`config.mk`:
```
export PLATFORM = ihp-sg13g2
export DESIGN_NAME = mem_arbiter
export DESIGN_NICKNAME = d
export VERILOG_FILES = /design/src/rtl/mem_arbiter_pkg.sv /design/src/rtl/mem_arbiter_grant.sv /design/src/rtl/mem_arbiter.sv
export SDC_FILE = /design/constraint.sdc
export NUM_CORES = 1
export LEC_CHECK = 0
export BUFFER_PORTS_ARGS = -buffer_cell sg13g2_buf_2
export CORE_ASPECT_RATIO = 1.5
export CORE_UTILIZATION = 50
export CTS_CLUSTER_DIAMETER = 30
export DETAILED_ROUTE_END_ITERATION = 8
export PLACE_DENSITY = 0.89
export SKIP_CTS_REPAIR_TIMING = 1
export SYNTH_ARGS = -nofsm -noshare
export SYNTH_HDL_FRONTEND = slang
export SYNTH_SLANG_ARGS = --single-unit
```
`constraint.sdc`:
```
create_clock -name clk -period 1.3 [get_ports clk]
set_input_delay 0.13 -clock clk [delete_from_list [all_inputs] [get_ports clk]]
set_output_delay 0.13 -clock clk [all_outputs]
set_load 0.02 [all_outputs]
```
`src/rtl/mem_arbiter_pkg.sv`:
```
// mem_arbiter_pkg: shared state, port and bus types for the IF/LS memory arbiter
package mem_arbiter_pkg;

    localparam int ADDR_W_DEF = 32;
    localparam int DATA_W_DEF = 32;

    typedef enum logic [1:0] {
        ARB_IDLE,
        ARB_ACCESS,
        ARB_RESP
    } arb_state_t;

    typedef enum logic {
        ARB_PORT_IF,
        ARB_PORT_LS
    } arb_port_t;

    typedef logic [ADDR_W_DEF-1:0]   addr_t;
    typedef logic [DATA_W_DEF-1:0]   data_t;
    typedef logic [DATA_W_DEF/8-1:0] byte_en_t;

    function automatic logic latency_legal(input int lat);
        return lat >= 1 && lat <= 15;
    endfunction

endpackage

```
`src/rtl/mem_arbiter_grant.sv`:
```
// mem_arbiter_grant: picks IF or LS for the next access; round-robin when MEM_ARB_FAIR_EN is defined, else LS priority
module mem_arbiter_grant
    import mem_arbiter_pkg::*;
(
    input  logic      clk,
    input  logic      reset,
    input  logic      if_valid,
    input  logic      ls_valid,
    input  logic      accept,
    output arb_port_t grant
);

`ifdef MEM_ARB_FAIR_EN
    arb_port_t last_grant;

    always_ff @(posedge clk) begin
        if (!reset)
            last_grant <= ARB_PORT_IF;
        else if (accept)
            last_grant <= grant;
    end

    // on a tie, favour whichever port did not win the previous grant
    always_comb begin
        grant = ls_valid ? ARB_PORT_LS : ARB_PORT_IF;
        grant = (if_valid && ls_valid) ? (last_grant == ARB_PORT_IF ? ARB_PORT_LS : ARB_PORT_IF) : grant;
    end
`else
    logic unused_fair;

    assign unused_fair = clk ^ reset ^ accept ^ if_valid;

    always_comb begin
        grant = ls_valid ? ARB_PORT_LS : ARB_PORT_IF;
    end
`endif

endmodule

```
`src/rtl/mem_arbiter.sv`:
```
// mem_arbiter: shares one single-port memory between IF and LS (MEM_ARB_FAIR_EN selects round-robin over LS priority)
module mem_arbiter
    import mem_arbiter_pkg::*;
#(
    parameter int ADDR_W      = 32,
    parameter int DATA_W      = 32,
    parameter int MEM_LATENCY = 1
) (
    input  logic                clk,
    input  logic                reset,
    input  logic                if_req_valid,
    output logic                if_req_ready,
    input  logic [ADDR_W-1:0]   if_addr,
    output logic                if_rsp_valid,
    output logic [DATA_W-1:0]   if_rdata,
    input  logic                ls_req_valid,
    output logic                ls_req_ready,
    input  logic [ADDR_W-1:0]   ls_addr,
    input  logic                ls_we,
    input  logic [DATA_W/8-1:0] ls_be,
    input  logic [DATA_W-1:0]   ls_wdata,
    output logic                ls_rsp_valid,
    output logic [DATA_W-1:0]   ls_rdata,
    output logic                mem_en,
    output logic                mem_we,
    output logic [DATA_W/8-1:0] mem_be,
    output logic [ADDR_W-1:0]   mem_addr,
    output logic [DATA_W-1:0]   mem_wdata,
    input  logic [DATA_W-1:0]   mem_rdata,
    output logic                busy
);

    localparam int BE_W = DATA_W / 8;

    if (!latency_legal(MEM_LATENCY)) begin : g_bad_latency
        $error("mem_arbiter: MEM_LATENCY must be within 1..15");
    end

    arb_state_t        state, state_nx;
    arb_port_t         grant, owner;
    logic [3:0]        cnt;
    logic [ADDR_W-1:0] addr_r;
    logic              we_r;
    logic [BE_W-1:0]   be_r;
    logic [DATA_W-1:0] wdata_r, if_rdata_r, ls_rdata_r;
    logic              idle, accept, grant_ls, access, last_cyc;
    logic              unused_bits;

    assign unused_bits = ^{if_addr[1:0], ls_addr[1:0]};

    // ready is masked while reset is asserted so no handshake completes during reset
    assign idle     = state == ARB_IDLE && reset;
    assign grant_ls = grant == ARB_PORT_LS;
    assign accept   = if_req_ready || ls_req_ready;
    assign access   = state == ARB_ACCESS;
    assign last_cyc = cnt == 4'(MEM_LATENCY - 1);

    mem_arbiter_grant u_grant (
        .clk      (clk),
        .reset    (reset),
        .if_valid (if_req_valid),
        .ls_valid (ls_req_valid),
        .accept   (accept),
        .grant    (grant)
    );

    always_ff @(posedge clk) begin
        if (!reset)
            state <= ARB_IDLE;
        else
            state <= state_nx;
    end

    always_comb begin
        state_nx     = state;
        state_nx     = state == ARB_IDLE ? (accept ? ARB_ACCESS : ARB_IDLE)
                     : state == ARB_ACCESS ? (last_cyc ? ARB_RESP : ARB_ACCESS)
                     : ARB_IDLE;
        if_req_ready = idle && if_req_valid && !grant_ls;
        ls_req_ready = idle && ls_req_valid && grant_ls;
        mem_en       = access;
        mem_we       = access && we_r;
        mem_be       = access ? be_r : '0;
        mem_addr     = access ? addr_r : '0;
        mem_wdata    = access ? wdata_r : '0;
        if_rsp_valid = state == ARB_RESP && owner == ARB_PORT_IF;
        ls_rsp_valid = state == ARB_RESP && owner == ARB_PORT_LS;
        if_rdata     = if_rdata_r;
        ls_rdata     = ls_rdata_r;
        busy         = state != ARB_IDLE;
    end

    always_ff @(posedge clk) begin
        if (!reset) begin
            owner      <= ARB_PORT_IF;
            cnt        <= '0;
            addr_r     <= '0;
            we_r       <= 1'b0;
            be_r       <= '0;
            wdata_r    <= '0;
            if_rdata_r <= '0;
            ls_rdata_r <= '0;
        end else begin
            if (accept) begin
                owner   <= grant;
                addr_r  <= grant_ls ? {ls_addr[ADDR_W-1:2], 2'b00} : {if_addr[ADDR_W-1:2], 2'b00};
                we_r    <= grant_ls && ls_we;
                be_r    <= (grant_ls && ls_we) ? ls_be : '1;
                wdata_r <= grant_ls ? ls_wdata : '0;
            end
            // read data lands in the owner's register on the edge that enters RESP
            if (access) begin
                cnt <= last_cyc ? '0 : cnt + 4'd1;
                if (last_cyc && owner == ARB_PORT_IF)
                    if_rdata_r <= mem_rdata;
                if (last_cyc && owner == ARB_PORT_LS)
                    ls_rdata_r <= we_r ? '0 : mem_rdata;
            end
        end
    end

endmodule

```
`ihp-sg13g2_excerpts/config.mk`:
```
# From ihp-sg13g2/config.mk (excerpt)
# The design's config.mk overrides what is set with ?=.
export DONT_USE_CELLS += \
sg13g2_lgcp_1 \
sg13g2_sighold \
sg13g2_slgcp_1 \
sg13g2_dfrbp_2
export CORE_MARGIN ?= 17.5
export PLACE_DENSITY ?= 0.65
export MIN_ROUTING_LAYER    ?= Metal2
export MAX_ROUTING_LAYER    ?= Metal5
```
`ihp-sg13g2_excerpts/tech.lef`:
```
# From ihp-sg13g2/lef/sg13g2_tech.lef (excerpt)
LAYER Metal2
  TYPE ROUTING ;
  DIRECTION VERTICAL ;
  PITCH 0.48 ;
  WIDTH 0.20 ;
END Metal2
LAYER Metal3
  TYPE ROUTING ;
  DIRECTION HORIZONTAL ;
  PITCH 0.42 ;
  WIDTH 0.20 ;
END Metal3
LAYER Metal4
  TYPE ROUTING ;
  DIRECTION VERTICAL ;
  PITCH 0.48 ;
  WIDTH 0.20 ;
END Metal4
LAYER Metal5
  TYPE ROUTING ;
  DIRECTION HORIZONTAL ;
  PITCH 0.42 ;
  WIDTH 0.20 ;
END Metal5
# From ihp-sg13g2/lef/sg13g2_stdcell.lef (excerpt)
SITE CoreSite
  CLASS CORE ;
  SIZE 0.48 BY 3.78 ;
END CoreSite
```
`ihp-sg13g2_excerpts/setRC.tcl`:
```
# From ihp-sg13g2/setRC.tcl (excerpt)
# Resistance in kohm and capacitance in pF, per um of wire. Final timing uses extracted values instead.
set_layer_rc -layer Metal2 -resistance 2.53519E-03 -capacitance 1.69121E-04
set_layer_rc -layer Metal3 -resistance 1.54329E-03 -capacitance 1.82832E-04
set_layer_rc -layer Metal4 -resistance 6.31424E-04 -capacitance 1.66454E-04
set_layer_rc -layer Metal5 -resistance 6.84051E-04 -capacitance 8.57431E-05
set_wire_rc -signal -resistance 2.07259E-03 -capacitance 1.73072E-04
set_wire_rc -clock -resistance 2.48603E-03 -capacitance 1.44812E-04
```
`ihp-sg13g2_excerpts/cells.lib`:
```
/* Parts of the Liberty data used for synthesis and timing (excerpt, values as in the source). It
   holds, for a selection of cell families, the type with the most instances after synthesis (run
   1). It also covers part of the worst setup path after synthesis (run 1). Some of that path's arcs
   have their delay table, with only the index points near the path's slews and loads. Where several
   tables fit an arc's edges, the slowest sets its delay; tables that set no delay on this path are
   left out. Further tables are examples, with their first few index points only. Other cells,
   attributes and tables are omitted. */
/* ihp-sg13g2/lib/sg13g2_stdcell_typ_1p20V_25C.lib */
library (sg13g2_stdcell_typ_1p20V_25C) {
  delay_model : table_lookup;
  capacitive_load_unit (1,pf);
  leakage_power_unit : "1pW";
  time_unit : "1ns";
  voltage_unit : "1V";
  nom_temperature : 25;
  nom_voltage : 1.2;
  operating_conditions (sg13g2_stdcell_typ_1p20V_25C) {
    process : 1;
    temperature : 25;
    voltage : 1.2;
  }
  power_lut_template (POWER_7x7ds1) {
    variable_1 : input_transition_time;
    variable_2 : total_output_net_capacitance;
  }
  lu_table_template (TIMING_DELAY_7x7ds1) {
    variable_1 : input_net_transition;
    variable_2 : total_output_net_capacitance;
  }
  power_lut_template (passive_POWER_7x1ds1) {
    variable_1 : input_transition_time;
  }
  cell (sg13g2_and2_1) {
    area : 9.072;
    cell_leakage_power : 137.61;
    pin (X) {
      direction : "output";
      function : "(A*B)";
    }
    pin (A) {
      direction : "input";
      capacitance : 0.00254256;
      rise_capacitance : 0.00254437;
      fall_capacitance : 0.00254074;
    }
    pin (B) {
      direction : "input";
      capacitance : 0.00253612;
      rise_capacitance : 0.0025895;
      fall_capacitance : 0.00248274;
    }
  }
  cell (sg13g2_buf_4) {
    area : 14.5152;
    pin (X) {
      direction : "output";
      function : "A";
      timing () {
        related_pin : "A";
        timing_sense : positive_unate;
        timing_type : combinational;
        cell_fall (TIMING_DELAY_7x7ds1) {
          index_1 ("0.0186, 0.0966");
          index_2 ("0.001, 0.0936");
          values ( \
            "0.0624446, 0.126646", \
            "0.0998451, 0.165055" \
          );
        }
      }
    }
    pin (A) {
      direction : "input";
      capacitance : 0.00370215;
      rise_capacitance : 0.0038592;
      fall_capacitance : 0.00354511;
    }
  }
  cell (sg13g2_dfrbpq_1) {
    area : 48.9888;
    cell_leakage_power : 510.516;
    pin (Q) {
      direction : "output";
      function : "IQ";
      timing () {
        related_pin : "CLK";
        timing_sense : non_unate;
        timing_type : rising_edge;
        cell_fall (TIMING_DELAY_7x7ds1) {
          index_1 ("0.0186, 0.0966");
          index_2 ("0.001, 0.0234, 0.039");
          values ( \
            "0.154285, 0.209118, 0.243731", \
            "0.191894, 0.246853, 0.281603" \
          );
        }
      }
    }
    pin (CLK) {
      direction : "input";
      capacitance : 0.00276968;
      rise_capacitance : 0.00296935;
      fall_capacitance : 0.00253673;
      internal_power () {
        rise_power (passive_POWER_7x1ds1) {
          index_1 ("0.0186, 0.0966, 0.174");
          values ( \
            "0.0110468, 0.0106605, 0.0106869" \
          );
        }
      }
    }
    pin (D) {
      direction : "input";
      capacitance : 0.00141962;
      rise_capacitance : 0.00140953;
      fall_capacitance : 0.00142972;
    }
    pin (RESET_B) {
      direction : "input";
      capacitance : 0.00508666;
      rise_capacitance : 0.00509659;
      fall_capacitance : 0.00507838;
    }
    ff (IQ,IQN) {
      clear : "RESET_B'";
      clocked_on : "CLK";
      next_state : "D";
    }
  }
  cell (sg13g2_mux2_1) {
    area : 18.144;
    cell_leakage_power : 246.339;
    pin (X) {
      direction : "output";
      function : "(!S*A0)+(S*A1)";
      timing () {
        related_pin : "S";
        timing_sense : negative_unate;
        timing_type : combinational;
        when : "(A0 * !A1)";
        cell_fall (TIMING_DELAY_7x7ds1) {
          index_1 ("0.0186, 0.0966");
          index_2 ("0.001, 0.0234, 0.039");
          values ( \
            "0.138607, 0.204684, 0.240811", \
            "0.171992, 0.237997, 0.274246" \
          );
        }
      }
      internal_power () {
        related_pin : "S";
        rise_power (POWER_7x7ds1) {
          index_1 ("0.0186, 0.0966, 0.174");
          index_2 ("0.001, 0.0234");
          values ( \
            "0.00907677, 0.00945737", \
            "0.00898543, 0.00934673", \
            "0.00895423, 0.00924473" \
          );
        }
      }
    }
    pin (A0) {
      direction : "input";
      capacitance : 0.00278055;
      rise_capacitance : 0.00282301;
      fall_capacitance : 0.00273808;
    }
    pin (A1) {
      direction : "input";
      capacitance : 0.00288461;
      rise_capacitance : 0.0029269;
      fall_capacitance : 0.00284232;
    }
    pin (S) {
      direction : "input";
      capacitance : 0.00505031;
      rise_capacitance : 0.00509659;
      fall_capacitance : 0.00500403;
    }
  }
  cell (sg13g2_nor3_2) {
    area : 16.3296;
    pin (Y) {
      direction : "output";
      function : "!(A+B+C)";
      timing () {
        related_pin : "C";
        timing_sense : negative_unate;
        timing_type : combinational;
        cell_rise (TIMING_DELAY_7x7ds1) {
          index_1 ("0.0186, 0.0966, 0.174");
          index_2 ("0.001, 0.0468");
          values ( \
            "0.0462979, 0.253526", \
            "0.0695274, 0.282839", \
            "0.0837911, 0.313448" \
          );
        }
      }
    }
    pin (A) {
      direction : "input";
      capacitance : 0.00575969;
      rise_capacitance : 0.00569391;
      fall_capacitance : 0.00582547;
    }
    pin (B) {
      direction : "input";
      capacitance : 0.0057518;
      rise_capacitance : 0.00575015;
      fall_capacitance : 0.00575344;
    }
    pin (C) {
      direction : "input";
      capacitance : 0.00557185;
      rise_capacitance : 0.00574315;
      fall_capacitance : 0.00540054;
    }
  }
  cell (sg13g2_or4_1) {
    area : 14.5152;
    pin (X) {
      direction : "output";
      function : "(A+B+C+D)";
      timing () {
        related_pin : "B";
        timing_sense : positive_unate;
        timing_type : combinational;
        cell_fall (TIMING_DELAY_7x7ds1) {
          index_1 ("0.0186, 0.0966");
          index_2 ("0.001, 0.0234");
          values ( \
            "0.181325, 0.268258", \
            "0.207851, 0.294941" \
          );
        }
      }
    }
    pin (A) {
      direction : "input";
      capacitance : 0.00258785;
      rise_capacitance : 0.00260102;
      fall_capacitance : 0.00257468;
    }
    pin (B) {
      direction : "input";
      capacitance : 0.00249715;
      rise_capacitance : 0.00253225;
      fall_capacitance : 0.00246206;
    }
    pin (C) {
      direction : "input";
      capacitance : 0.00246439;
      rise_capacitance : 0.00251537;
      fall_capacitance : 0.00241342;
    }
    pin (D) {
      direction : "input";
      capacitance : 0.00238229;
      rise_capacitance : 0.00248657;
      fall_capacitance : 0.00227801;
    }
  }
}
```
Word-level counts from Yosys, hierarchy flattened
Index checks and enable logic that the tools add are counted.

storage, ports and cells
  memories kept = 0
  output and inout port bits = 139
  input bits = 137
  bits in latches = 0
  RAM bits = 0
  word-level logic and storage cells = 44
  bits in registers = 140
  memory bits (read-only) = 0

cells by class
  multiply operators = 0
  eq/ne operators = 2
  reductions and logical operators = 18
  mux-type cells = 13
  bitwise gates (word level) = 1
  divide/modulo/power cells = 0
  shift operators = 0
  add/subtract/negate cells = 1
  $lt $le $gt $ge = 0

operators with widths
  operator                                                         count
  32-bit 2-to-1 mux                                                5
  4-bit 2-to-1 mux                                                 3
  1-bit logical AND                                                11
  2-bit 2-to-1 mux                                                 3
  4-bit by 1-bit adder with 4-bit output, second input constant    1
  4-bit logical NOT                                                1
  2-bit AND reduction                                              2
  2-bit by 1-bit == test with 1-bit output, second input constant  1
  2-bit == test, second input constant                             1
  2-bit logical NOT                                                1
  1-bit 2-to-1 mux                                                 2
  2-bit nonzero test                                               1
  1-bit logical NOT                                                1
  1-bit logical OR                                                 1
  1-bit inverter                                                   1

Longest topological paths before layout
Gate-level depths: netlist (run 1).

  depth in word-level cells = 7
  gate-level depth with buffers = 7
  mapped depth without buffers = 4

Hierarchy
From an unflattened synthesis (run 1), not the netlist that was laid out.

second synthesis, totals
  cells, all modules = 745
  area total of the unflattened synthesis = 13542.7 µm²

modules (own cells, without submodules)
  module             cells each  area an instance (µm²)  times used  seq. area each (µm²)
  mem_arbiter        744         13535.4                 1           6760.5
  mem_arbiter_grant  1           7.3                     1           0.0

Worst setup path before layout (run 1)
OpenSTA, ideal clock, no wires.

  path kind = flip-flop to flip-flop
  start point = register cnt[0]
  end point = register if_rdata_r[17], in the netlist if_rdata[17]
  library setup time = 0.122 ns
  arrival = 1.050 ns
  buffers on the path = 3
  setup slack = 0.129 ns
  clock period less this slack = 1.171 ns
  stages on the path, launching flop included = 7
  data required time = 1.178 ns
  cell sequence = dfrbpq_1 buf_8 or4_1 buf_4 nor3_2 buf_8 mux2_1

between the ends
  word-level cells in the longest chain between the ends = 3

ends and longest elaborated chain
  what                                  RTL line            source
  from (decl)                           mem_arbiter.sv:41   logic [3:0] cnt;
  from (signal assigned)                mem_arbiter.sv:113  cnt <= last_cyc ? '0 : cnt + 4'd1;
  4-bit logical NOT                     mem_arbiter.sv:56   assign last_cyc = cnt == 4'(MEM_LATENCY - 1);
  1-bit logical AND                     mem_arbiter.sv:114  if (last_cyc && owner == ARB_PORT_IF)
  2-bit AND reduction (no source line)  --
  to (signal assigned)                  mem_arbiter.sv:115  if_rdata_r <= mem_rdata;
  to (decl)                             mem_arbiter.sv:45   logic [DATA_W-1:0] wdata_r, if_rdata_r, ls_rdata_r;

No other way between the ends.
A chain may end at the register's enable or synchronous reset.

Worst setup path after layout (run 1)
  start point = register state[1]
  end point = output mem_be[0]

between the ends
  word-level cells in the longest chain between the ends = 2

ends and longest elaborated chain
  what                                      RTL line           source
  from (decl)                               mem_arbiter.sv:39  arb_state_t state, state_nx;
  from (signal assigned)                    mem_arbiter.sv:71  state <= state_nx;
  2-bit by 1-bit == test with 1-bit output  mem_arbiter.sv:55  assign access = state == ARB_ACCESS;
  4-bit 2-to-1 mux                          mem_arbiter.sv:83  mem_be = access ? be_r : '0;
  to (decl)                                 mem_arbiter.sv:26  output logic [DATA_W/8-1:0] mem_be,

No other way between the ends.

Use of the excerpt's cells after synthesis (run 1)
cells by type
  cell              count  area (µm²)
  dfrbpq_1          138    6760.5
  and2_1            135    1224.7
  mux2_1            97     1760.0
  nor3_2            1      16.3
  buf_4             1      14.5
  or4_1             1      14.5
  other types (21)  373    3226.0
  all cells         746    13016.5

Worst setup path after synthesis (run 1), arc by arc
OpenSTA, ideal clock, no wires.

launch
  path kind = flip-flop to flip-flop
  launch clock arrival = 0.0000 ns

arcs
  cell      arc       transitions   slew at the input (ns)  output load (pF)  cell delay (ns)
  dfrbpq_1  CLK to Q  rise to fall  0.0000                  0.0084            0.1635
  buf_8     A to X    fall to fall  0.0358                  0.0218            0.0786
  or4_1     B to X    fall to fall  0.0243                  0.0036            0.1932
  buf_4     A to X    fall to fall  0.0439                  0.0248            0.0912
  nor3_2    C to Y    fall to rise  0.0344                  0.0363            0.2118
  buf_8     A to X    rise to rise  0.2594                  0.0510            0.1589
  mux2_1    S to X    rise to fall  0.0483                  0.0014            0.1526

at the end point
  arrival = 1.0496 ns
  data required time = 1.1784 ns
  setup slack = 0.1287 ns

==> results, run 1 <==
- The flow ran to the end, but the final reports show violations.
- The checks that failed: fanout limit, setup timing.
- The core utilization of the finished layout is 79.6%.
- On the critical path, the stage with the largest delay is an instance of sg13g2_dfrbpq_2.
- The finished layout holds 1318 standard cells, fillers aside.
- The total count of max-transition violations in the final report is 0.
- The capturing element type of the critical path is an output port.
- The type of the setup path with the least slack is flip-flop to output port.
- The number of core rows is 51.
- In the post-synthesis netlist, the cell with the most instances is sg13g2_dfrbpq_1.
- The pin count of the biggest net entering global routing is 17.
- The worst setup path is launched from a flip-flop.
- The number of instances on the worst hold path is 3.
- The worst-case IR drop observed on VDD is 0.0113 V.
- The number of primary I/O pins is 276.
- The pre-antenna-repair detailed-routing pass consisted of 4 iterations.
- In this run the most critical hold path is launched from mem_rdata[3].
- Counting the buffers created by CTS gives 49.
- The min-delay analysis places its worst path in the category input port to flip-flop.
- The die is about 230 µm tall.
- The worst setup skew after layout is 0.0129 ns.
- The post-route setup TNS is -0.412 ns.
- The launch instance of the worst register-to-register path is cnt[0].
- The root buffer cell chosen for the clock tree is sg13g2_buf_8.
- The leakage power summed over all cells is 537 nW.
- The cell that appears most often on the critical path is sg13g2_buf_16.
- The later-pin clock latency in the skew report is ~0.37 ns.
- The fraction of synthesized cell area taken by the top area cell type is 51.9%.
- The largest fanout of any net on the critical path is 5.
- The clock period minus final worst setup slack is 1.35 ns.
- The largest single stage delay on the critical path is 0.20 ns.
- Of the synthesized area, sequential elements account for 51.9%.
- The transition at the pin with the smallest max-transition slack is 0.234 ns.
- Fill cells in the final layout number 879.
- Setup repair after global routing could not meet its margin everywhere.
- The initial core utilization is 51.5%.
- The number of cells traversed by the worst register-to-register path is 5.
- The share of final-layout standard cells stronger than drive strength 1 is between 20% and 30%.
- The tree built by TritonCTS fans out to 138 sinks.
- The synthesized cell area is 13000 µm².
- The residual overflow from global routing is 0.
- Across the placement rows, the number of tap cells is 0.
- The area growth from synthesis to layout is 54.4%.
- In the synthesized netlist, the number of instances is 746.
- In this run the horizontal extent of the chip is 167 µm.
- Dividing the detail-routed via count by the number of cells gives between 5 and 6.
- The die covers 38800 µm².
- The most used flip-flop cell after synthesis is sg13g2_dfrbpq_1.
- The final worst setup slack is -0.0468 ns.
- The post-CTS clock slew at the launch and capture registers of the worst setup and hold paths is around 0.030 ns.
- Counting distinct cell types in the post-synthesis netlist gives 27.
- The routed length per instance is 29.6 µm.
- The iteration-0 DRC count of the detailed router is 565.
- Summing all multi-input logic gate instances after layout gives 5490 µm².
- Once detailed placement completed, the half-perimeter wirelength came to 25.6 mm.
- The weighted congestion reported at the end of routability-driven placement is 0.583.
- Once detail routing completed, the nets flagged for antenna violations numbered 0.
- Summing all flip-flop and latch instances after layout gives 6760 µm².
- Wires add up to between 30 and 40 mm.
- Ranked by instance count, the synthesized netlist is headed by sg13g2_dfrbpq_1, sg13g2_and2_1, sg13g2_mux2_1.
- The via count is about 7600.
- The register-to-register path setup slack is 0.04 ns.
- The fraction of the cycle the final worst path needs is 104%.
- Timing would allow up to 742 MHz.
- The number of max-cap violations is 0.
- The clock tree from TritonCTS is done.
- After synthesis, the cell types taking the most area are sg13g2_dfrbpq_1, sg13g2_mux2_1, sg13g2_and2_1, sg13g2_o21ai_1, sg13g2_buf_1.
- In this run the worst setup path begins at state[1].
- The number of H-tree levels is 5.
- The count of unresolved DRC violations after routing is 0.
- The number of global-route vias before repair is 7026.
- The total number of nets in the final design is 1447.
- The worst pin sits at a relative slew slack of between 90% and 100%.
- The power density relative to cell area is 635 nW/µm².
- Counting along the longest clock path gives a buffer depth of 3.
- The max-fanout violation count is 1.
- The number of failing hold endpoints at the final stage is 0.
- The global-route wire length before repair is 49.6 mm.
- Port buffering added 269 buffers.
- In this run the standard cell core region covers 25300 µm².
- Setup violations remaining at the end of the flow were counted as 24.
- The flip-flop and latch count after synthesis is 138.
- The repair_antennas step left the layout with diodes totalling 0.
- Of all cell types, the one taking the most synthesized area is sg13g2_dfrbpq_1.
- In the global route stage, overall resource usage came out at a little under an eighth.
- The critical path data required time is 1.17 ns.
- For this run, the number of Yosys warnings is 1.
- The critical path goes through nand2b_2 > inv_4 > buf_16 > buf_16 > buf_16 > and2_1 > buf_8.
- The signal arrival time at the worst endpoint is 1.22 ns.
- The placed cell count is 1193.
- The initial antenna violation count is 0.
- The post-synthesis average cell area is 17.4 µm².
-- worst max-delay path, delay by kind of cell, from the launching register on --
| family | cells | cell delay (ns) |
|---|---|---|
| buffers and inverters | 5 | 0.37 |
| flip-flops | 1 | 0.20 |
| AND/OR/NAND/NOR | 2 | 0.26 |
-- state kept, by name, summed over array words and instances (netlist names), 2 cells and up --
name	cells
addr_r	30
be_r	4
cnt	4
if_rdata	32
ls_rdata	32
state	2
wdata_r	32
-- cell families (layout without fill, tap and decap cells) --
kind of cell	Yosys count	after routing	synth area share, %
buffers and inverters	113	547	6.47
other	2	140	0.112
xor gates and xnor gates	1	1	0.112
AOI/OAI and AO/OA	104	104	7.28
muxes	97	97	13.5
DFF	138	138	51.9
and+or+nand+nor	291	291	20.6
-- final timing paths --
kind                  end
min reg2reg  ls_rdata[23]
max             mem_be[0]
min           if_rdata[3]
max reg2reg  ls_rdata[17]
-- through the flow --
| stage | total power [W] | hold slack (ns) | setup WS [ns] | area, µm² |
|---|---|---|---|---|
| 2_1_floorplan | 0.00679 | 0.229 | 0.129 | 14000 |
| 3_3_place_gp | 0.00715 | 0.288 | 0.112 | 16700 |
| 3_5_place_dp | 0.00719 | 0.293 | -0.00235 | 16700 |
| 4_1_cts | 0.0124 | -0.0887 | -0.417 | 18300 |
| 5_1_grt | 0.0131 | 0.00988 | -0.128 | 20100 |
| 6_report | 0.0128 | 0.0301 | -0.0468 | 20100 |
-- per-layer routing --
metal	global-route usage, %	share of wire [%]	routed length [µm]
Metal2	30.0	53	20800
Metal3	16.3	40	15500
Metal5	0	0.018	7
Metal4	0.479	7.0	2730
-- power breakdown --
part | total [W] | switching [W] | internal (W)
Combinational | 0.00131 | 0.000626 | 0.000684
Clock | 0.00530 | 0.00163 | 0.00367
Sequential | 0.00614 | 0.0000778 | 0.00606
Total | 0.0128 | 0.00234 | 0.0104
-- final cells by class --
class / count / share of cell area, %
Clock inverter: 10 / 0.271
Sequential cell: 138 / 33.7
Clock buffer: 49 / 7.48
Inverter: 40 / 1.12
Timing Repair Buffer: 448 / 25.1
Multi-Input combinational cell: 493 / 27.3
Tie cell: 140 / 5.06
-- placed cells by master, fill, tap and decap left out, types with 47 or more instances in the layout --
cell type,count
sg13g2_o21ai_1,68
sg13g2_buf_1,100
sg13g2_buf_2,252
sg13g2_and2_1,134
sg13g2_dfrbpq_1,136
sg13g2_dlygate4sd3_1,47
sg13g2_tiehi,138
sg13g2_inv_1,48
sg13g2_mux2_1,97
sg13g2_buf_8,70
Note: power is estimated with default switching activity, not from simulation.
==> run 2, diff against run 1 <==
- CORE_ASPECT_RATIO: 1.5 -> 1.1
==> run 2 against run 1 <==
First-iteration DRC count up 18%. Largest power group unchanged. Clock-buffer cell count unchanged. Sequential share of layout area up 0.43 points. Maximum frequency up 1.3%. Global-route usage down 0.081 points. Non-clock buffer count down 24. Via count down 3.2%. Worst hold slack worse by 0.0019 ns. The run still ends with fanout limit, setup timing unresolved. Total power down 0.50%. Highest routed layer unchanged. Sequential cell count unchanged. Register-to-register slack better by 0.02 ns.
==> results, run 2 (same netlist as run 1, synthesis figures left out) <==
- In this run the critical register-to-register path is captured at ls_rdata[17].
- The horizontal die dimension is 189 µm (+13%).
- The run finished, with violations left.
- The total count of max-transition violations in the final report is 0 (unchanged).
- The Metal2 routing resource usage after global routing was 29.1% (-0.82 points).
- The post-route setup TNS is -0.390 ns (+0.0218 ns).
- The via count is 7339 (-3.2%).
- The type of the setup path with the least slack is flip-flop to output port.
- The termination of the worst setup path is mem_addr[6].
- The synthesis-to-layout area growth is 52.5%.
- The core utilization of the finished layout is 77.9% (-1.6 points).
- The initial antenna violation count is 0 (unchanged).
- The area after detailed placement is 16700 µm² (-0.27%).
- The iteration-0 DRC count of the detailed router is 665 (+18%).
- The share of final-layout standard cells stronger than drive strength 1 is 30.4% (+1.7 points).
- The clock period minus final worst setup slack is 1.33 ns (-0.0177 ns).
- The routed length per instance is 28.7 µm (-3.1%).
- STA classifies the critical path endpoint as an output port.
- The total of buffers placed on input and output ports is 269 (unchanged).
- The tightest min-delay check is of the input port to flip-flop type.
- The final worst setup slack is -0.0291 ns (+0.0177 ns).
- The highest ir drop seen on vdd is 0.00934 V (-17%).
- The fraction of the cycle the final worst path needs is 102% (-1.4 points).
- The weighted congestion reported at the end of routability-driven placement is 0.603 (+3.5%).
- The total clock sinks is 138 (unchanged).
- The signal arrival time at the worst endpoint came to 1.20 ns (-0.02 ns).
- The most heavily used metal layer in global routing is Metal2.
- The full die area is 38600 µm² (-0.57%).
- The HPWL after detailed placement is 25.0 mm (-2.3%).
- The number of H-tree levels came to 5 (unchanged).
- The worst setup skew after layout is 0.0156 ns (+0.00273 ns).
- The total track usage is 11.2% (-0.081 points).
- The total inserted antenna cells was 0 (unchanged).
- In this run the critical register-to-register path is launched from state[1].
- The number of max-cap violations was 0 (unchanged).
- The tree is rooted in a sg13g2_buf_8.
- The startpoint of the most critical setup path is state[1].
- The non-filler instance count after layout came to 1294 (-1.8%).
- The initial core utilization is 51.1% (-0.41 points).
- The leakage power summed over all cells is 558 nW (+4.0%).
- The highest clock rate came to 752 MHz (+1.3%).
- The count of antenna-violating nets left after detailed routing is 0 (unchanged).
- The vias per cell is 5.67 (-1.4%).
- The number of core rows is 44 (-14%).
- The total number of nets in the final design is 1423 (-1.7%).
- The final instance area came to 19800 µm² (-1.2%).
- The Metal4 usage was 0.198% (-0.28 points).
- The height of the chip was 204 µm (-12%).
- Setup repair after global routing could not meet its margin everywhere.
- The count of unresolved DRC violations after routing is 0 (unchanged).
- The worst relative slew slack is 88.3% (-2.3 points).
- The clock buffer count from CTS is 49 (unchanged).
- The number of primary I/O pins is 276 (unchanged).
- The critical path data required time is 1.17 ns (about the same).
- The core outline area is 25500 µm² (+0.81%).
- The post-CTS clock slew at the launch and capture registers of the worst setup and hold paths is 0.03 ns (about the same).
- The residual overflow from global routing is 0 (unchanged).
- The clock tree from TritonCTS is done.
- The count of TritonRoute iterations in the first routing pass came to 5 (+1).
- In the layout the commonest cells are sg13g2_buf_2, sg13g2_tiehi, sg13g2_dfrbpq_1, sg13g2_and2_1, sg13g2_mux2_1.
- The transition at the pin with the smallest max-transition slack is 0.292 ns (+0.0583 ns).
- The sum of internal, switching and leakage power was 0.0127 W (-0.50%).
- The register-to-register path setup slack was 0.06 ns (+0.02 ns).
- The final routed wirelength across all metal layers was 37.1 mm (-4.9%).
- The largest fanout of any net on the critical path is 7 (+2).
- The later-pin clock latency in the skew report is 0.37 ns (about the same).
- The well tap count came to 0 (unchanged).
- The checks that failed: fanout limit, setup timing.
- The library cell used most frequently in the layout, excluding fill and tap cells, is sg13g2_buf_2.
- The maximum buffer depth of the clock tree is 3 (unchanged).
- The pin count of the biggest net entering global routing is 17 (unchanged).
- The startpoint type of the worst setup path is a flip-flop.
- The max-fanout violation count is 1 (unchanged).
- The power density relative to cell area is 639 nW/µm² (+0.76%).
- The number of global-route vias before repair is 6795 (-3.3%).
- The global-route wire length before repair was 49.3 mm (-0.57%).
- The global routing Metal3 resource utilization came to 16.9% (+0.56 points).
- The count of endpoints failing setup in the final report came to 23 (-4.2%).
- The number of cells traversed by the worst register-to-register path came to 10 (+5).
- The placed cell count is 1187 (-0.50%).
- The number of failing hold endpoints at the final stage is 0 (unchanged).
==> run 2: changes by cell type in the layout (fill, tap and decap cells not counted), sizes merged <==
cell / change
dlygate4sd3: -9
buf: -15
==> run 2: how the worst min path moves through the flow <==
stage	slack (ns)	from	depth (start not counted)	to
5_1_grt	0.002	mem_rdata[31]	3	if_rdata[31]
3_5_place_dp	0.29	ls_rdata[25]	2	ls_rdata[25]
4_1_cts	-0.08	ls_wdata[26]	3	wdata_r[26]
2_1_floorplan	0.23	ls_wdata[0]	2	wdata_r[0]
3_3_place_gp	0.29	ls_rdata[31]	2	ls_rdata[31]
6_report	0.03	mem_rdata[31]	3	if_rdata[31]
==> run 2: area by class of cell <==
class / count / area [µm²]
flip-flops and latches: 138 / 6770
fillers: 917 / 5620
multi-input cells: 493 / 5530
repair buffers: 424 / 4750
clock buffers: 49 / 1500
tie cells: 140 / 1020
inverters: 40 / 223
clock inverters: 10 / 54.4
==> run 2: stage by stage <==
step,worst slack [ns],hold WS (ns)
after floorplan,0.129,0.229
after global placement,0.127,0.290
after detailed placement,0.0526,0.294
after CTS,-0.339,-0.0801
after global routing,-0.124,0.00163
final,-0.0291,0.0282
==> run 2: metal layers <==
layer | vias up | wire (µm)
Metal1 | 3559 | -
Metal2 | 3384 | 19700
Metal3 | 391 | 14900
Metal4 | 5 | 2520
Metal5 | - | 34
==> run 2: report_power, final <==
group	internal (W)	switching [W]
combinational	0.000658	0.000615
clock	0.00367	0.00160
sequential	0.00606	0.0000817
==> run 2: worst max-delay path, stage by stage (launching register included) <==
cell and delay, ns:
sg13g2_dfrbpq_2 0.19, sg13g2_nand2b_2 0.16, sg13g2_inv_4 0.07, sg13g2_buf_16 0.08
sg13g2_buf_4 0.10, sg13g2_and2_1 0.12, sg13g2_buf_8 0.09
==> run 3, diff against run 2 <==
- ABC_AREA: default -> 1
==> run 3 against run 2 <==
The flow finishes with violations (fanout limit). Synthesized cell count grew 18%. Register-to-register slack barely moved. Combinational power decreased by 4%. Sequential cell count unchanged. Die area increased by 2.3%. Non-clock buffer count increased by 6. Global-route usage decreased by 0.31 points. Clock-buffer cell count unchanged.
==> results, run 3 <==
- The switching power as a share of total power is 17.7% (-0.45 points).
- After synthesis, the cell types taking the most area are sg13g2_dfrbpq_1, sg13g2_nand2_1, sg13g2_nor2b_1, sg13g2_nor2_1, sg13g2_a21oi_1.
- The total count of max-transition violations in the final report was 0 (unchanged).
- TritonCTS built the clock tree.
- Clock tree synthesis selected as its root buffer the cell sg13g2_buf_8.
- The horizontal die dimension is 191 µm (+1.1%).
- The number of primary I/O pins is 276 (unchanged).
- The pin count of the biggest net entering global routing is 17 (unchanged).
- The largest fanout of any net on the critical path was 8 (+1).
- The fraction of power consumed by sequential logic is 48.9% (+0.5 points).
- The placed cell count came to 1327 (+12%).
- The run finished, with violations left.
- The post-placement worst setup slack is 0.0383 ns (-0.0143 ns).
- The initial core utilization is 50.6% (-0.53 points).
- The highest clock rate is 788 MHz (+4.8%).
- In the layout the commonest cells are sg13g2_buf_2, sg13g2_nand2_1, sg13g2_nor2_1, sg13g2_tiehi, sg13g2_dfrbpq_1.
- The core outline area came to 26500 µm² (+3.9%).
- The type of the setup path with the least slack is flip-flop to output port.
- The commonest cells after synthesis are sg13g2_nand2_1, sg13g2_nor2_1, sg13g2_dfrbpq_1.
- The leakage power summed over all cells is 584 nW (+4.6%).
- The number of global-route vias before repair is 7259 (+6.8%).
- The number of failing hold endpoints at the final stage is 0 (unchanged).
- Setup repair after global routing could not meet its margin everywhere.
- The gate count after technology mapping was 881 (+18%).
- The synthesis-to-layout area growth is 47.5%.
- The worst setup path is launched from a flip-flop.
- The well tap count was 0 (unchanged).
- The non-filler instance count after layout is 1436 (+11%).
- The initial antenna violation count was 0 (unchanged).
- The total number of nets in the final design was 1565 (+10%).
- The fraction of synthesized cell area taken by the top area cell type is 50.5% (-1.4 points).
- The count of antenna-violating nets left after detailed routing is 0 (unchanged).
- The later-pin clock latency in the skew report is 0.37 ns (about the same).
- The total of warnings raised by yosys is 1 (unchanged).
- The total clock sinks is 138 (unchanged).
- The internal power consumption is 0.0103 W (-0.83%).
- The final routed wirelength across all metal layers was 34.8 mm (-6.3%).
- The share of final-layout standard cells stronger than drive strength 1 came to 31.9% (+1.4 points).
- The post-route setup TNS came to 0 ns (+0.390 ns).
- The synthesized cell area is 13400 µm² (+2.8%).
- The worst relative slew slack is 80.7% (-7.7 points).
- The top flip-flop cell by instance count after synthesis is sg13g2_dfrbpq_1.
- The HPWL after detailed placement was 25.7 mm (+2.6%).
- The sum of internal, switching and leakage power was 0.0125 W (-1.4%).
- The signal arrival time at the worst endpoint is 1.14 ns (-0.06 ns).
- The flip-flop and latch count after synthesis is 138 (unchanged).
- The total track usage is 10.9% (-0.31 points).
- The via count came to 7474 (+1.8%).
- The signal on the critical path passes through nand2_2 > buf_8 > buf_16 > buf_16 > nor2b_1 > buf_2.
- The switching power came to 0.00221 W (-3.8%).
- The count of endpoints failing setup in the final report came to 0 (-100%).
- The post-synthesis average cell area is 15.2 µm² (-13%).
- The highest ir drop seen on vdd is 0.0101 V (+7.8%).
- The clock period minus final worst setup slack is 1.27 ns (-0.0606 ns).
- The largest incremental delay on the critical path is 0.23 ns (+0.04 ns).
- The number of max-cap violations is 0 (unchanged).
- The final worst setup slack is 0.0314 ns (+0.0606 ns).
- The leading cell type in the layout, fill and taps excluded is sg13g2_buf_2.
- The cell occurring most often along the worst timing path is sg13g2_buf_16.
- The residual overflow from global routing is 0 (unchanged).
- The weighted congestion reported at the end of routability-driven placement came to 0.594 (-1.6%).
- The number of core rows is 45 (+2.3%).
- The total of buffers placed on input and output ports is 269 (unchanged).
- The routed length per instance is 24.2 µm (-16%).
- The clock buffer count from CTS is 49 (unchanged).
- The largest area contributor in the synthesized netlist is sg13g2_dfrbpq_1.
- The post-CTS clock slew at the launch and capture registers of the worst setup and hold paths is 0.03 ns (about the same).
- The height of the chip is 207 µm (+1.2%).
- The count of TritonRoute iterations in the first routing pass is 4 (-1).
- The number of buffers and inverters on the critical path came to 4 (unchanged).
- The unique cell type count in the Yosys netlist is 23 (-15%).
- The total inserted antenna cells was 0 (unchanged).
- The number of H-tree levels is 5 (unchanged).
- The critical path data required time came to 1.17 ns (about the same).
- The worst setup skew after layout is 0.00798 ns (-0.00762 ns).
- The fraction of the cycle the final worst path needs is 97.6% (-4.7 points).
- The power share of the clock group is 41.4% (about the same).
- The global-route wire length before repair is 49.3 mm (unchanged).
- The worst setup path is captured at an output port.
- The maximum buffer depth of the clock tree is 3 (unchanged).
- In this design, the largest share of critical-path delay is due to buffers and inverters.
- The full die area came to 39500 µm² (+2.3%).
- The worst hold path belongs to the class input port to flip-flop.
- The share of total power in combinational logic is 9.7% (-0.3 points).
- The max-fanout violation count is 1 (unchanged).
- The count of unresolved DRC violations after routing was 0 (unchanged).
- The power density relative to cell area is 634 nW/µm² (-0.85%).
- The checks that failed: fanout limit.
- The iteration-0 DRC count of the detailed router was 531 (-20%).
- The worst-path cell with the longest stage delay is sg13g2_dfrbpq_2.
- Yosys instantiated no cell more often than sg13g2_nand2_1.
- The transition at the pin with the smallest max-transition slack was 0.485 ns (+0.193 ns).
- The sequential-to-total area share from yosys stat is 50.5% (-1.4 points).
- The vias per cell is 5.20 (-8.2%).
==> run 3: cell count changes in the layout (fill, tap and decap cells not counted), sizes merged, moves of 26 or more <==
cell and change:
nor2 +112, a21oi +65, o21ai -34, nand3b +26, nor2b +96, nand2 +205
and2 -135, nand4 -33, inv -29, nand3 -35, mux2 -97
==> run 3: power groups by stage <==
| stage | sequential (W) | clock [W] | combinational, W |
|---|---|---|---|
| floorplan | 0.00618 | 0 | 0.000620 |
| global placement | 0.00615 | 0 | 0.000982 |
| detailed placement | 0.00616 | 0 | 0.00101 |
| CTS | 0.00612 | 0.00522 | 0.00102 |
| global route | 0.00614 | 0.00542 | 0.00132 |
| finish | 0.00612 | 0.00518 | 0.00122 |
==> run 3: routing by layer <==
layer | track usage [%] | up-vias | wire, µm
Metal1 | - | 3857 | -
Metal4 | 0.171 | 0 | 2220
Metal3 | 16.6 | 274 | 13900
Metal2 | 28.1 | 3343 | 18700
Metal5 | 0 | - | 0
==> run 3: final cells by class <==
cell class / count / area [µm²]
Fill cell: 1159 / 6710
Clock inverter: 10 / 54.4
Inverter: 11 / 83.5
Sequential cell: 138 / 6760
Multi-Input combinational cell: 658 / 5860
Timing Repair Buffer: 430 / 4460
Tie cell: 140 / 1020
Clock buffer: 49 / 1500
==> run 3: cell families (layout without fill, tap and decap cells) <==
kind of cell	count (synthesis)	in the layout	share of synthesized area, %
AND/OR/NAND/NOR	523	523	32.6
flip-flops	138	138	50.5
AO/OA/AOI/OAI	134	134	10.3
buffers and inverters	83	500	6.40
other	2	140	0.108
XOR/XNOR	1	1	0.108
==> run 3: worst paths after layout <==
check	from	endpoint	slack [ns]	depth (start not counted)
worst max-delay path	state[0]	mem_addr[20]	0.03	6
worst min-delay path	mem_rdata[2]	ls_rdata[2]	0.02	4
worst min register to register	wdata_r[24]	wdata_r[24]	0.30	2
worst max register to register	state[0]	addr_r[19]	0.06	9
==> run 3: tightest hold or removal path, delay by kind of cell <==
| kind | cells | cell delay [ns] |
|---|---|---|
| AND/OR/NAND/NOR | 2 | 0.11 |
| buffers and inverters | 1 | 0.06 |
| AO/OA/AOI/OAI | 1 | 0.05 |
==> run 3: per-stage QoR <==
step           area (µm²)  utilization [%]  hold slack [ns]
2_1_floorplan       14400                -            0.244
3_3_place_gp        17000             64.1            0.286
3_5_place_dp        17000             64.1            0.289
4_1_cts             18500             70.0          -0.0783
5_1_grt             19700             74.6          -0.0102
6_report            19700             74.6           0.0217
